`src/rtl/ama_serial_adder.sv`:
```
// Bit-serial, LSB-first approximate adder.
// The low APPROX_BITS bits use a carry-free XOR sum; the only carry that survives the
// approximate region is a&b of its top bit, which feeds an exact ripple region above it.
// One operand bit is processed per clock; the WIDTH+1-bit result is returned over a
// valid/ready handshake.
module ama_serial_adder #(
    parameter int unsigned WIDTH       = 8,
    parameter int unsigned APPROX_BITS = 4
) (
    input  logic             clk,
    input  logic             rst_n,
    input  logic             in_valid,
    output logic             in_ready,
    input  logic [WIDTH-1:0] a,
    input  logic [WIDTH-1:0] b,
    output logic             out_valid,
    input  logic             out_ready,
    output logic [WIDTH:0]   result
);

    localparam int unsigned CntW = $clog2(WIDTH) + 1;
    localparam logic [CntW-1:0] LastCnt     = CntW'(WIDTH - 1);
    localparam logic [CntW-1:0] ApproxCnt   = CntW'(APPROX_BITS);
    // Only consulted while inside the approximate region, so APPROX_BITS == 0 never uses it.
    localparam logic [CntW-1:0] BoundaryCnt = CntW'(APPROX_BITS - 1);

    typedef enum logic [1:0] {
        StIdle,
        StRun,
        StDone
    } state_e;

    state_e            state_q, state_d;
    logic [WIDTH-1:0]  a_q, a_d;
    logic [WIDTH-1:0]  b_q, b_d;
    logic [CntW-1:0]   cnt_q, cnt_d;
    logic              carry_q, carry_d;
    logic [WIDTH:0]    res_q, res_d;

    logic bit_a;
    logic bit_b;
    logic in_approx;
    logic sum_bit;
    logic carry_out;

    // Per-bit sum and carry for the bit currently at the bottom of the shift registers.
    always_comb begin
        bit_a     = a_q[0];
        bit_b     = b_q[0];
        in_approx = (cnt_q < ApproxCnt);
        sum_bit   = 1'b0;
        carry_out = 1'b0;
        if (in_approx) begin
            sum_bit   = bit_a ^ bit_b;
            // Carries inside the approximate region are dropped, except at its top bit.
            carry_out = (cnt_q == BoundaryCnt) ? (bit_a & bit_b) : 1'b0;
        end else begin
            sum_bit   = bit_a ^ bit_b ^ carry_q;
            carry_out = (bit_a & bit_b) | (bit_a & carry_q) | (bit_b & carry_q);
        end
    end

    // Next-state logic: accept in IDLE, shift one bit per cycle in RUN, hold in DONE.
    always_comb begin
        state_d = state_q;
        a_d     = a_q;
        b_d     = b_q;
        cnt_d   = cnt_q;
        carry_d = carry_q;
        res_d   = res_q;
        case (state_q)
            StIdle: begin
                if (in_valid) begin
                    a_d     = a;
                    b_d     = b;
                    cnt_d   = '0;
                    carry_d = 1'b0;
                    res_d   = '0;
                    state_d = StRun;
                end
            end
            StRun: begin
                a_d                = {1'b0, a_q[WIDTH-1:1]};
                b_d                = {1'b0, b_q[WIDTH-1:1]};
                carry_d            = carry_out;
                res_d[WIDTH-1:0]   = {sum_bit, res_q[WIDTH-1:1]};
                if (cnt_q == LastCnt) begin
                    res_d[WIDTH] = carry_out;
                    state_d      = StDone;
                end else begin
                    cnt_d = cnt_q + CntW'(1);
                end
            end
            StDone: begin
                if (out_ready) begin
                    state_d = StIdle;
                end
            end
            default: begin
                state_d = StIdle;
            end
        endcase
    end

    // State and datapath registers; asynchronous reset discards any in-flight operation.
    always_ff @(posedge clk or negedge rst_n) begin
        if (!rst_n) begin
            state_q <= StIdle;
            a_q     <= '0;
            b_q     <= '0;
            cnt_q   <= '0;
            carry_q <= 1'b0;
            res_q   <= '0;
        end else begin
            state_q <= state_d;
            a_q     <= a_d;
            b_q     <= b_d;
            cnt_q   <= cnt_d;
            carry_q <= carry_d;
            res_q   <= res_d;
        end
    end

    assign in_ready  = (state_q == StIdle);
    assign out_valid = (state_q == StDone);
    assign result    = res_q;

endmodule
```
`config.mk`:
```
export PLATFORM = asap7
export DESIGN_NAME = ama_serial_adder
export DESIGN_NICKNAME = d
export VERILOG_FILES = /design/src/rtl/ama_serial_adder.sv
export SDC_FILE = /design/constraint.sdc
export NUM_CORES = 1
export LEC_CHECK = 0
export BUFFER_PORTS_ARGS = -buffer_cell BUFx2_ASAP7_75t_R
export CORE_MARGIN = 2.5
export CORE_UTILIZATION = 50
export CORNER = TC
export CTS_BUF_LIST = BUFx8_ASAP7_75t_R
export CTS_CLUSTER_DIAMETER = 30
export DETAILED_ROUTE_END_ITERATION = 10
export HOLD_SLACK_MARGIN = 3.0
export PLACE_DENSITY = 0.73
export SLEW_MARGIN = 20
export SYNTH_ARGS = -nofsm -noshare
export SYNTH_HDL_FRONTEND = slang
export SYNTH_SLANG_ARGS = --single-unit
```
`constraint.sdc`:
```
# times in ps, capacitances in fF
create_clock -name clk -period 520 [get_ports clk]
set_input_delay 0 -clock clk [delete_from_list [all_inputs] [get_ports clk]]
set_output_delay 0 -clock clk [all_outputs]
set_load 2 [all_outputs]
```
==> results of run 1 <==
layout make-up:
class,count,area (um^2)
well taps,50,1.458
repair buffers,55,4.010
clock buffers,6,1.050
clock inverters,2,0.08748
multi-input cells,86,9.404
tie cells,32,1.400
inverters,31,1.429
flip-flops and latches,32,12.13
fillers,254,15.69
cell families after synthesis:
kind of cell,count (synthesis)
AOI/OAI and AO/OA,54
buffers and inverters,41
DFF,32
and+or+nand+nor,30
xor gates and xnor gates,2
other,1
power by group through the flow:
stage               clock network, uW  logic, uW  registers, uW
floorplan                           0        169            140
global placement                    0        167            152
detailed placement                  0        170            153
CTS                              64.8        175            151
global route                     67.5        184            154
finish                           64.2        173            151
worst paths after layout:
kind,startpoint,to,slack (ps),cells past startpoint
max in group asynchronous,rst_n,a_q[6],480,3
setup / recovery,state_q[0],a_q[7],136,4
hold reg to reg,b_q[6],b_q[6],57,1
setup reg to reg,state_q[0],a_q[7],136,4
hold / removal,rst_n,a_q[4],6,3
min in group clk,out_ready,state_q[1],10,5
cell usage in the layout, fill, tap and decap left out, drive strengths merged, types with 3 or more instances in the layout:
cell	instances
NAND2	5
AOI21	16
BUF	61
AO32	12
AO21	3
OA211	15
TIEHI	32
INV	33
DFFASRHQN	32
OAI21	4
AND2	3
OR3	16
routing by layer:
layer | routed length [um] | up-vias | track usage [%]
M7 | 0 | - | 0
M4 | 47 | 24 | 1.746
M3 | 243 | 121 | 8.743
M2 | 178 | 969 | 9.783
M1 | - | 690 | -
M5 | 25 | 0 | 1.901
M6 | 0 | 0 | 0
state kept, by name (all words and copies together), names as in the netlist:
signal   cells
b_q          8
carry_q      1
result       9
cnt_q        4
state_q      2
a_q          8
synthesized netlist by cell type (all sizes together):
cell / instances
AND2: 3
AND3: 1
AO21: 3
AO22: 2
AO32: 12
AOI21: 16
BUF: 10
DFFASRHQN: 32
INV: 31
NAND2: 5
NOR2: 2
OA21: 2
OA211: 15
OAI21: 4
OR3: 16
OR4: 2
OR5: 1
TIEHI: 1
XNOR2: 1
XOR2: 1
per-stage QoR:
stage          instance area (um^2)  utilization, %  power [uW]  worst slack [ps]
2_1_floorplan                 25.53               -       309.0             294.6
3_3_place_gp                  28.01           60.03       318.5             146.6
3_5_place_dp                  28.01           60.03       322.4             140.2
4_1_cts                       30.97           66.38       390.9             138.2
5_1_grt                       30.97           66.38       405.3             119.4
6_report                      30.97           66.38       388.8             135.6
worst min-delay path, delay by kind of cell:
family	cells	cell delay, ps
buffers and inverters	3	90
==> impl_metrics.ini, run 1 <==
[timing]
report.final.setup_viol = 0
final.period_utilization_pct = 73.92
min_cycle_time_layout_ps = 384.4
maxSlewViolCount = 0
worst_slew_pin_slew_ps = 210.8
maxClockFrequency_mhz = 2602
relSlewSlack_pct = 34.11
finClkSkew_ps = 2.011
setup_total_negative_slack_ps = 0
rsz0062_at_grt = false
whs_ps = 6.321
final_hold_viol_count = 0

[clocking]
holdBufCountCts = 25
cts.htree.levels = 2
clock-sinks = 32
cts_resized = 0
cts_max_path_bufs = 2
cts_tree = done
tritoncts.num_buffers = 5
cts.clk_slew.worst_paths_ps = 14
root_buffer = BUFx8_ASAP7_75t_R
worstSkewPairLatency_ps = 47
postCtsSetupBuffers = 0

[critical_path]
crit_slowest_cell = DFFASRHQNx1_ASAP7_75t_R
cp.buffers_inverters = 2
critical_path.max_stage_delay_ps = 123
critical_path.startpoint_type = register
cp_cell_sequence = INVx2, OAI21x1, AO32x1, BUFx2
path_class = reg2reg
critical_path.endpoint_type = register
critical_path.max_fanout = 26
data_arrival_critical_path_ps = 414
cp_data_required_time_ps = 550
cpLargestDelayFamily = compound AO/OA/AOI/OAI gates

[power_and_ir_drop]
leakage_uw = 0.01970
comb_power_share_pct = 44.6
power_switching_share_pct = 38.28
pwr_density_cell_nw_per_um2 = 12560
clkPwrFrac_pct = 16.5
internal_power_uw = 240.0
vdd_drop_max_uv = 2801
p_seq_share_pct = 38.9
total_switching_power_uw = 148.8

[placed_design]
gp_congestion = 0.5373
port_buffers = 30
detailedPlacementHpwl_um = 358.2
post-place-cells = 261

[finish]
final_net_count = 263
antenna-diode-count = 0
drive_above_1_share_pct = 36.89
synthToLayoutAreaGrowth_pct = 28.10
layout.cells.non_filler = 294

[drt]
route.vias.total = 1804
drt_iter0_drc = 64
route.detailed.vias_per_inst = 6.136
routed_wire_length_per_instance_um = 1.680
drt_drc_violations_left = 0
wirelength_um = 494
drt-pass1-iter-count = 4
detail-route-antenna-nets = 0

[grt]
global_route.usage.total_pct = 4.541
globalRouteOverflowTotal = 0
first_pass_grt_wire_length_um = 825
pin_count_of_the_biggest_net_entering_global_routing = 33
number_of_global_route_vias_before_repair = 1702

[die]
floorplan.initialDensity_pct = 51.81
fp.dieH_um = 11.95
floorplan.io_pins = 31
design.die.area_um2 = 142.9
placementRows = 25
coreArea_um2 = 46.66
die_width_um = 11.95

[yosys]
simple_gate_area_share_of_the_yosys_netlist_pct = 11.58
xor_and_xnor_area_share_after_synthesis_pct = 1.327
main_combinational_cell_family_by_area_after_synthesis = compound AO/OA/AOI/OAI gates
synth-adder-area-share_pct = 0
seq_area_frac_synth_pct = 50.18
postSynthRegisterBits = 32
syn-mean-instance-area_um2 = 0.1511
synth_area_leaders = DFFASRHQNx1_ASAP7_75t_R, AOI21x1_ASAP7_75t_R, OA211x2_ASAP7_75t_R
netlist.top_cell.by_area = DFFASRHQNx1_ASAP7_75t_R
synth.cell_area_um2 = 24.17
post_synth_num_cell_types = 28
synth_compound_gate_area_share_pct = 26.00
synth.top_cell.area_share_pct = 50.18
yosys_warnings = 1
post_synth_inst_count = 160

[hold_path]
hold_path_class = in2async

[run_status]
outcome = finished, final reports clean

[job]
max-cap-violations = 0
Note: power is estimated with default switching activity, not from simulation.
==> inputs of run 2 (changes only) <==
--- a/config.mk
+++ b/config.mk
@@ -13,7 +13,7 @@
 export CTS_CLUSTER_DIAMETER = 30
 export DETAILED_ROUTE_END_ITERATION = 10
 export HOLD_SLACK_MARGIN = 3.0
-export PLACE_DENSITY = 0.73
+export PLACE_DENSITY = 0.76
 export SLEW_MARGIN = 20
 export SYNTH_ARGS = -nofsm -noshare
 export SYNTH_HDL_FRONTEND = slang
==> constraint.sdc (replaced) <==
# times in ps, capacitances in fF
create_clock -name clk -period 340 [get_ports clk]
set_input_delay 0 -clock clk [delete_from_list [all_inputs] [get_ports clk]]
set_output_delay 0 -clock clk [all_outputs]
set_load 2 [all_outputs]
==> impl_metrics.ini, run 2 (synthesis gave the netlist of run 1 again) <==
[run_status]
outcome = finished, final reports clean

[timing]
setup_total_negative_slack_ps = 0
min_cycle_time_layout_ps = 243.6
timing.final.ws_setup_ps = 96.39
final.period_utilization_pct = 71.65
report.final.setup_viol = 0
maxClockFrequency_mhz = 4105
relSlewSlack_pct = 56.51
maxSlewViolCount = 0
rsz0062_at_grt = false
worst_slew_pin_slew_ps = 139.2
finClkSkew_ps = 1.686
final_hold_viol_count = 0

[placed_design]
dp_slack_ps = 99.36
post-place-cells = 265
placed_cell_area_um2 = 28.36
detailedPlacementHpwl_um = 354.2
port_buffers = 30
gp_congestion = 0.5207

[power_and_ir_drop]
leakage_uw = 0.02013
power_uw = 604.1
vdd_drop_max_uv = 4225
pwr_density_cell_nw_per_um2 = 19290

[die]
fp.dieH_um = 11.95
placementRows = 25
design.die.area_um2 = 142.9
floorplan.io_pins = 31
floorplan.initialDensity_pct = 51.81
coreArea_um2 = 46.66
die_width_um = 11.95

[drt]
route.detailed.vias_per_inst = 6.087
drt-pass1-iter-count = 3
drt_drc_violations_left = 0
routed_wire_length_per_instance_um = 1.701
wirelength_um = 507
route.vias.total = 1814
detail-route-antenna-nets = 0
drt_iter0_drc = 65

[finish]
final_net_count = 267
layout.cells.non_filler = 298
final_common_cell = BUFx2_ASAP7_75t_R
drive_above_1_share_pct = 37.90
post_layout_inst_area_um2 = 31.32
antenna-diode-count = 0
max_reg_flops = 9
fill_cells = 253
synthToLayoutAreaGrowth_pct = 29.55
highest_count_cells_in_the_layout_ignoring_fill_and_taps = BUFx2_ASAP7_75t_R, DFFASRHQNx1_ASAP7_75t_R, TIEHIx1_ASAP7_75t_R, INVx1_ASAP7_75t_R

[grt]
pin_count_of_the_biggest_net_entering_global_routing = 33
global_route.usage.total_pct = 4.512
first_pass_grt_wire_length_um = 821
number_of_global_route_vias_before_repair = 1667
globalRouteOverflowTotal = 0

[critical_path]
critical_path.endpoint_type = register
worstReg2RegStart = state_q[1]
cp_data_required_time_ps = 381
path_class = reg2reg
data_arrival_critical_path_ps = 284
critical_path.startpoint_type = register
worstSetupStartpoint = state_q[1]
critical_path.max_fanout = 12

[job]
max-cap-violations = 0

[clocking]
postCtsSetupBuffers = 0
cts.clk_slew.worst_paths_ps = 14
holdBufCountCts = 25
tritoncts.num_buffers = 5
cts_max_path_bufs = 2
worstSkewPairLatency_ps = 46
clock-sinks = 32
cts_tree = done
root_buffer = BUFx8_ASAP7_75t_R
cts_resized = 0
cts.htree.levels = 2

[hold_path]
hold_path_class = in2async
[run 2: cell types whose count changed in the layout (fill, tap and decap cells not counted), sizes merged]
cell and delta:
BUF +4
[run 2: per-stage QoR]
stage	hold WS (ps)	util, %
after global placement	28.02	60.78
final	7.931	67.13
after CTS	10.14	67.13
after detailed placement	28.12	60.78
after global routing	9.752	67.13
after floorplan	-21.16	-
[run 2: metal layers]
layer,GRT usage [%],routed length (um),vias up
M1,-,-,698
M2,9.914,183,982
M3,8.134,231,115
M4,2.576,65,19
M5,1.550,26,0
M6,0,0,0
M7,0,0,-
[run 2: worst paths after layout]
path,to,slack [ps],depth (start not counted)
worst max register to register,result[8],96,4
worst min register to register,b_q[3],57,1
max in group asynchronous,result[5],303,3
min in group clk,a_q[4],11,5
worst max-delay path,result[8],96,4
worst min-delay path,a_q[6],8,3
[run 2: critical path, stage by stage (launching register included)]
cell	delay, ps
DFFASRHQNx1_ASAP7_75t_R	90
OAI21x1_ASAP7_75t_R	44
BUFx3_ASAP7_75t_R	45
AO21x1_ASAP7_75t_R	27
AO32x1_ASAP7_75t_R	29
[run 2: cell type report]
class	instances	area, um^2	area share [%]
clock buffer	6	1.050	3.352
timing repair buffer	59	4.359	13.92
tie	32	1.400	4.469
tap	50	1.458	4.655
multi-input combinational	86	9.404	30.03
sequential	32	12.13	38.73
clock inverter	2	0.08748	0.2793
inverter	31	1.429	4.562
[run 2: report_power, final]
group	total [uW]	leakage (uW)	internal [uW]	switching, uW
clock network	99.6	0.00148	60.8	38.9
registers	217	0.00533	175	42.5
logic	287	0.0133	138	149
==> inputs of run 3 (changes only) <==
==> constraint.sdc (replaced) <==
# times in ps, capacitances in fF
create_clock -name clk -period 210 [get_ports clk]
set_input_delay 0 -clock clk [delete_from_list [all_inputs] [get_ports clk]]
set_output_delay 0 -clock clk [all_outputs]
set_load 2 [all_outputs]
==> impl_metrics.ini, run 3 (synthesis gave the netlist of run 1 again) <==
[run_status]
outcome = finished, final reports clean

[timing]
min_cycle_time_layout_ps = 206.4
maxSlewViolCount = 0
final_hold_viol_count = 0
rsz0062_at_grt = false
final.period_utilization_pct = 98.26
worst_slew_pin_slew_ps = 153.4
maxClockFrequency_mhz = 4846
setup_total_negative_slack_ps = 0
whs_ps = 2.362
relSlewSlack_pct = 52.07
report.final.setup_viol = 0
finClkSkew_ps = 1.905

[drt]
route.vias.total = 1929
detail-route-antenna-nets = 0
drt-pass1-iter-count = 4
drt_drc_violations_left = 0
drt_iter0_drc = 63
wirelength_um = 519
routed_wire_length_per_instance_um = 1.669
route.detailed.vias_per_inst = 6.203

[finish]
fill_cells = 272
layout.cells.non_filler = 311
fin_util_pct = 69.91
multi_input_gate_area_um2 = 9.506
antenna-diode-count = 0
drive_above_1_share_pct = 41.00
final_common_cell = BUFx2_ASAP7_75t_R
final-seq-area_um2 = 12.13
highest_count_cells_in_the_layout_ignoring_fill_and_taps = BUFx2_ASAP7_75t_R, DFFASRHQNx1_ASAP7_75t_R, TIEHIx1_ASAP7_75t_R, INVx1_ASAP7_75t_R
final_net_count = 280
post_layout_inst_area_um2 = 32.62
max_reg_flops = 9
synthToLayoutAreaGrowth_pct = 34.92

[critical_path]
crit_slowest_cell = DFFASRHQNx1_ASAP7_75t_R
cp.buffers_inverters = 1
reg_to_reg_critical_path_endpoint = b_q[6]
critical_path.max_stage_delay_ps = 67
cpLargestDelayFamily = flip-flops
critical_path.endpoint_type = register
data_arrival_critical_path_ps = 235
cp_data_required_time_ps = 238
worstReg2RegStart = state_q[0]
r2r_cells = 4
critical_path.max_fanout = 20
cp_cell_sequence = BUFx6f, OR3x1, OA211x2, AOI21x1
path_class = reg2reg
critical_path.startpoint_type = register
worst-r2r-setup-slack_ps = 4

[placed_design]
port_buffers = 30
detailedPlacementHpwl_um = 361
placed_cell_area_um2 = 29.35
post-place-cells = 275
gp_congestion = 0.5334

[power_and_ir_drop]
power_switching_share_pct = 37.25
p_seq_share_pct = 33.0
total_switching_power_uw = 385.3
internal_power_uw = 649.2
leakage_uw = 0.02195
vdd_drop_max_uv = 7714
clkPwrFrac_pct = 15.4
comb_power_share_pct = 51.6
pwr_density_cell_nw_per_um2 = 31720

[die]
fp.dieH_um = 11.95
coreArea_um2 = 46.66
placementRows = 25
floorplan.io_pins = 31
floorplan.initialDensity_pct = 51.81
die_width_um = 11.95
design.die.area_um2 = 142.9

[clocking]
root_buffer = BUFx8_ASAP7_75t_R
cts.clk_slew.worst_paths_ps = 14
tritoncts.num_buffers = 5
clock-sinks = 32
worstSkewPairLatency_ps = 47
cts.htree.levels = 2
cts_max_path_bufs = 2
cts_tree = done

[grt]
global_route.usage.total_pct = 4.665
first_pass_grt_wire_length_um = 851
globalRouteOverflowTotal = 0
number_of_global_route_vias_before_repair = 1731
pin_count_of_the_biggest_net_entering_global_routing = 33

[hold_path]
hold_path_class = in2async

[job]
max-cap-violations = 0
-- run 3: through the flow --
step | power, uW | worst slack (ps)
after floorplan | 773.6 | -15.21
after global placement | 846.9 | -0.8468
after detailed placement | 851.1 | -2.219
after CTS | 1021 | 1.697
after global routing | 1075 | 0.05168
final | 1035 | 3.648
-- run 3: what timing repair did --
| item | in CTS | in global routing |
|---|---|---|
| gates resized for setup | 0 | 1 |
| setup endpoints to repair | 0 | 19 |
| endpoints found under the hold margin | 52 | 0 |
| hold buffers | 25 | 0 |
| setup buffers | 0 | 2 |
-- run 3: power groups by stage --
stage | clock network, uW | registers, uW | logic, uW
floorplan | 0 | 348 | 426
global placement | 0 | 343 | 504
detailed placement | 0 | 344 | 507
CTS | 161 | 341 | 520
global route | 168 | 346 | 561
finish | 159 | 341 | 534
-- run 3: worst max path at each step --
stage	start	to	slack [ps]	cells past startpoint
detailed placement	state_q[0]	a_q[0]	-2	4
CTS	state_q[0]	a_q[2]	2	4
global placement	state_q[0]	a_q[0]	-0.8	4
finish	state_q[0]	b_q[6]	4	4
floorplan	state_q[1]	a_q[0]	-15	5
global route	cnt_q[3]	cnt_q[0]	0.05	4
-- run 3: layer usage --
| metal | routed length, um | part of all wire [%] | GRT usage, % | vias to the layer above |
|---|---|---|---|---|
| M1 | - | - | - | 726 |
| M2 | 186 | 36 | 10.29 | 1043 |
| M3 | 240 | 46 | 8.417 | 140 |
| M4 | 69 | 13 | 2.347 | 20 |
| M5 | 23 | 4.4 | 1.871 | 0 |
| M6 | 0 | 0 | 0 | 0 |
| M7 | 0 | 0 | 0 | - |
-- run 3: tightest hold or removal path: stages --
cell and delay (ps):
BUFx2_ASAP7_75t_R 13, BUFx2_ASAP7_75t_R 15, BUFx2_ASAP7_75t_R 58
-- run 3: cell type report --
| type | instances | share of cell area [%] |
|---|---|---|
| sequential | 32 | 37.19 |
| multi-input combinational | 87 | 29.15 |
| timing repair buffer | 71 | 17.03 |
| tap | 50 | 4.470 |
| inverter | 31 | 4.381 |
| tie | 32 | 4.291 |
| clock buffer | 6 | 3.219 |
| clock inverter | 2 | 0.2682 |
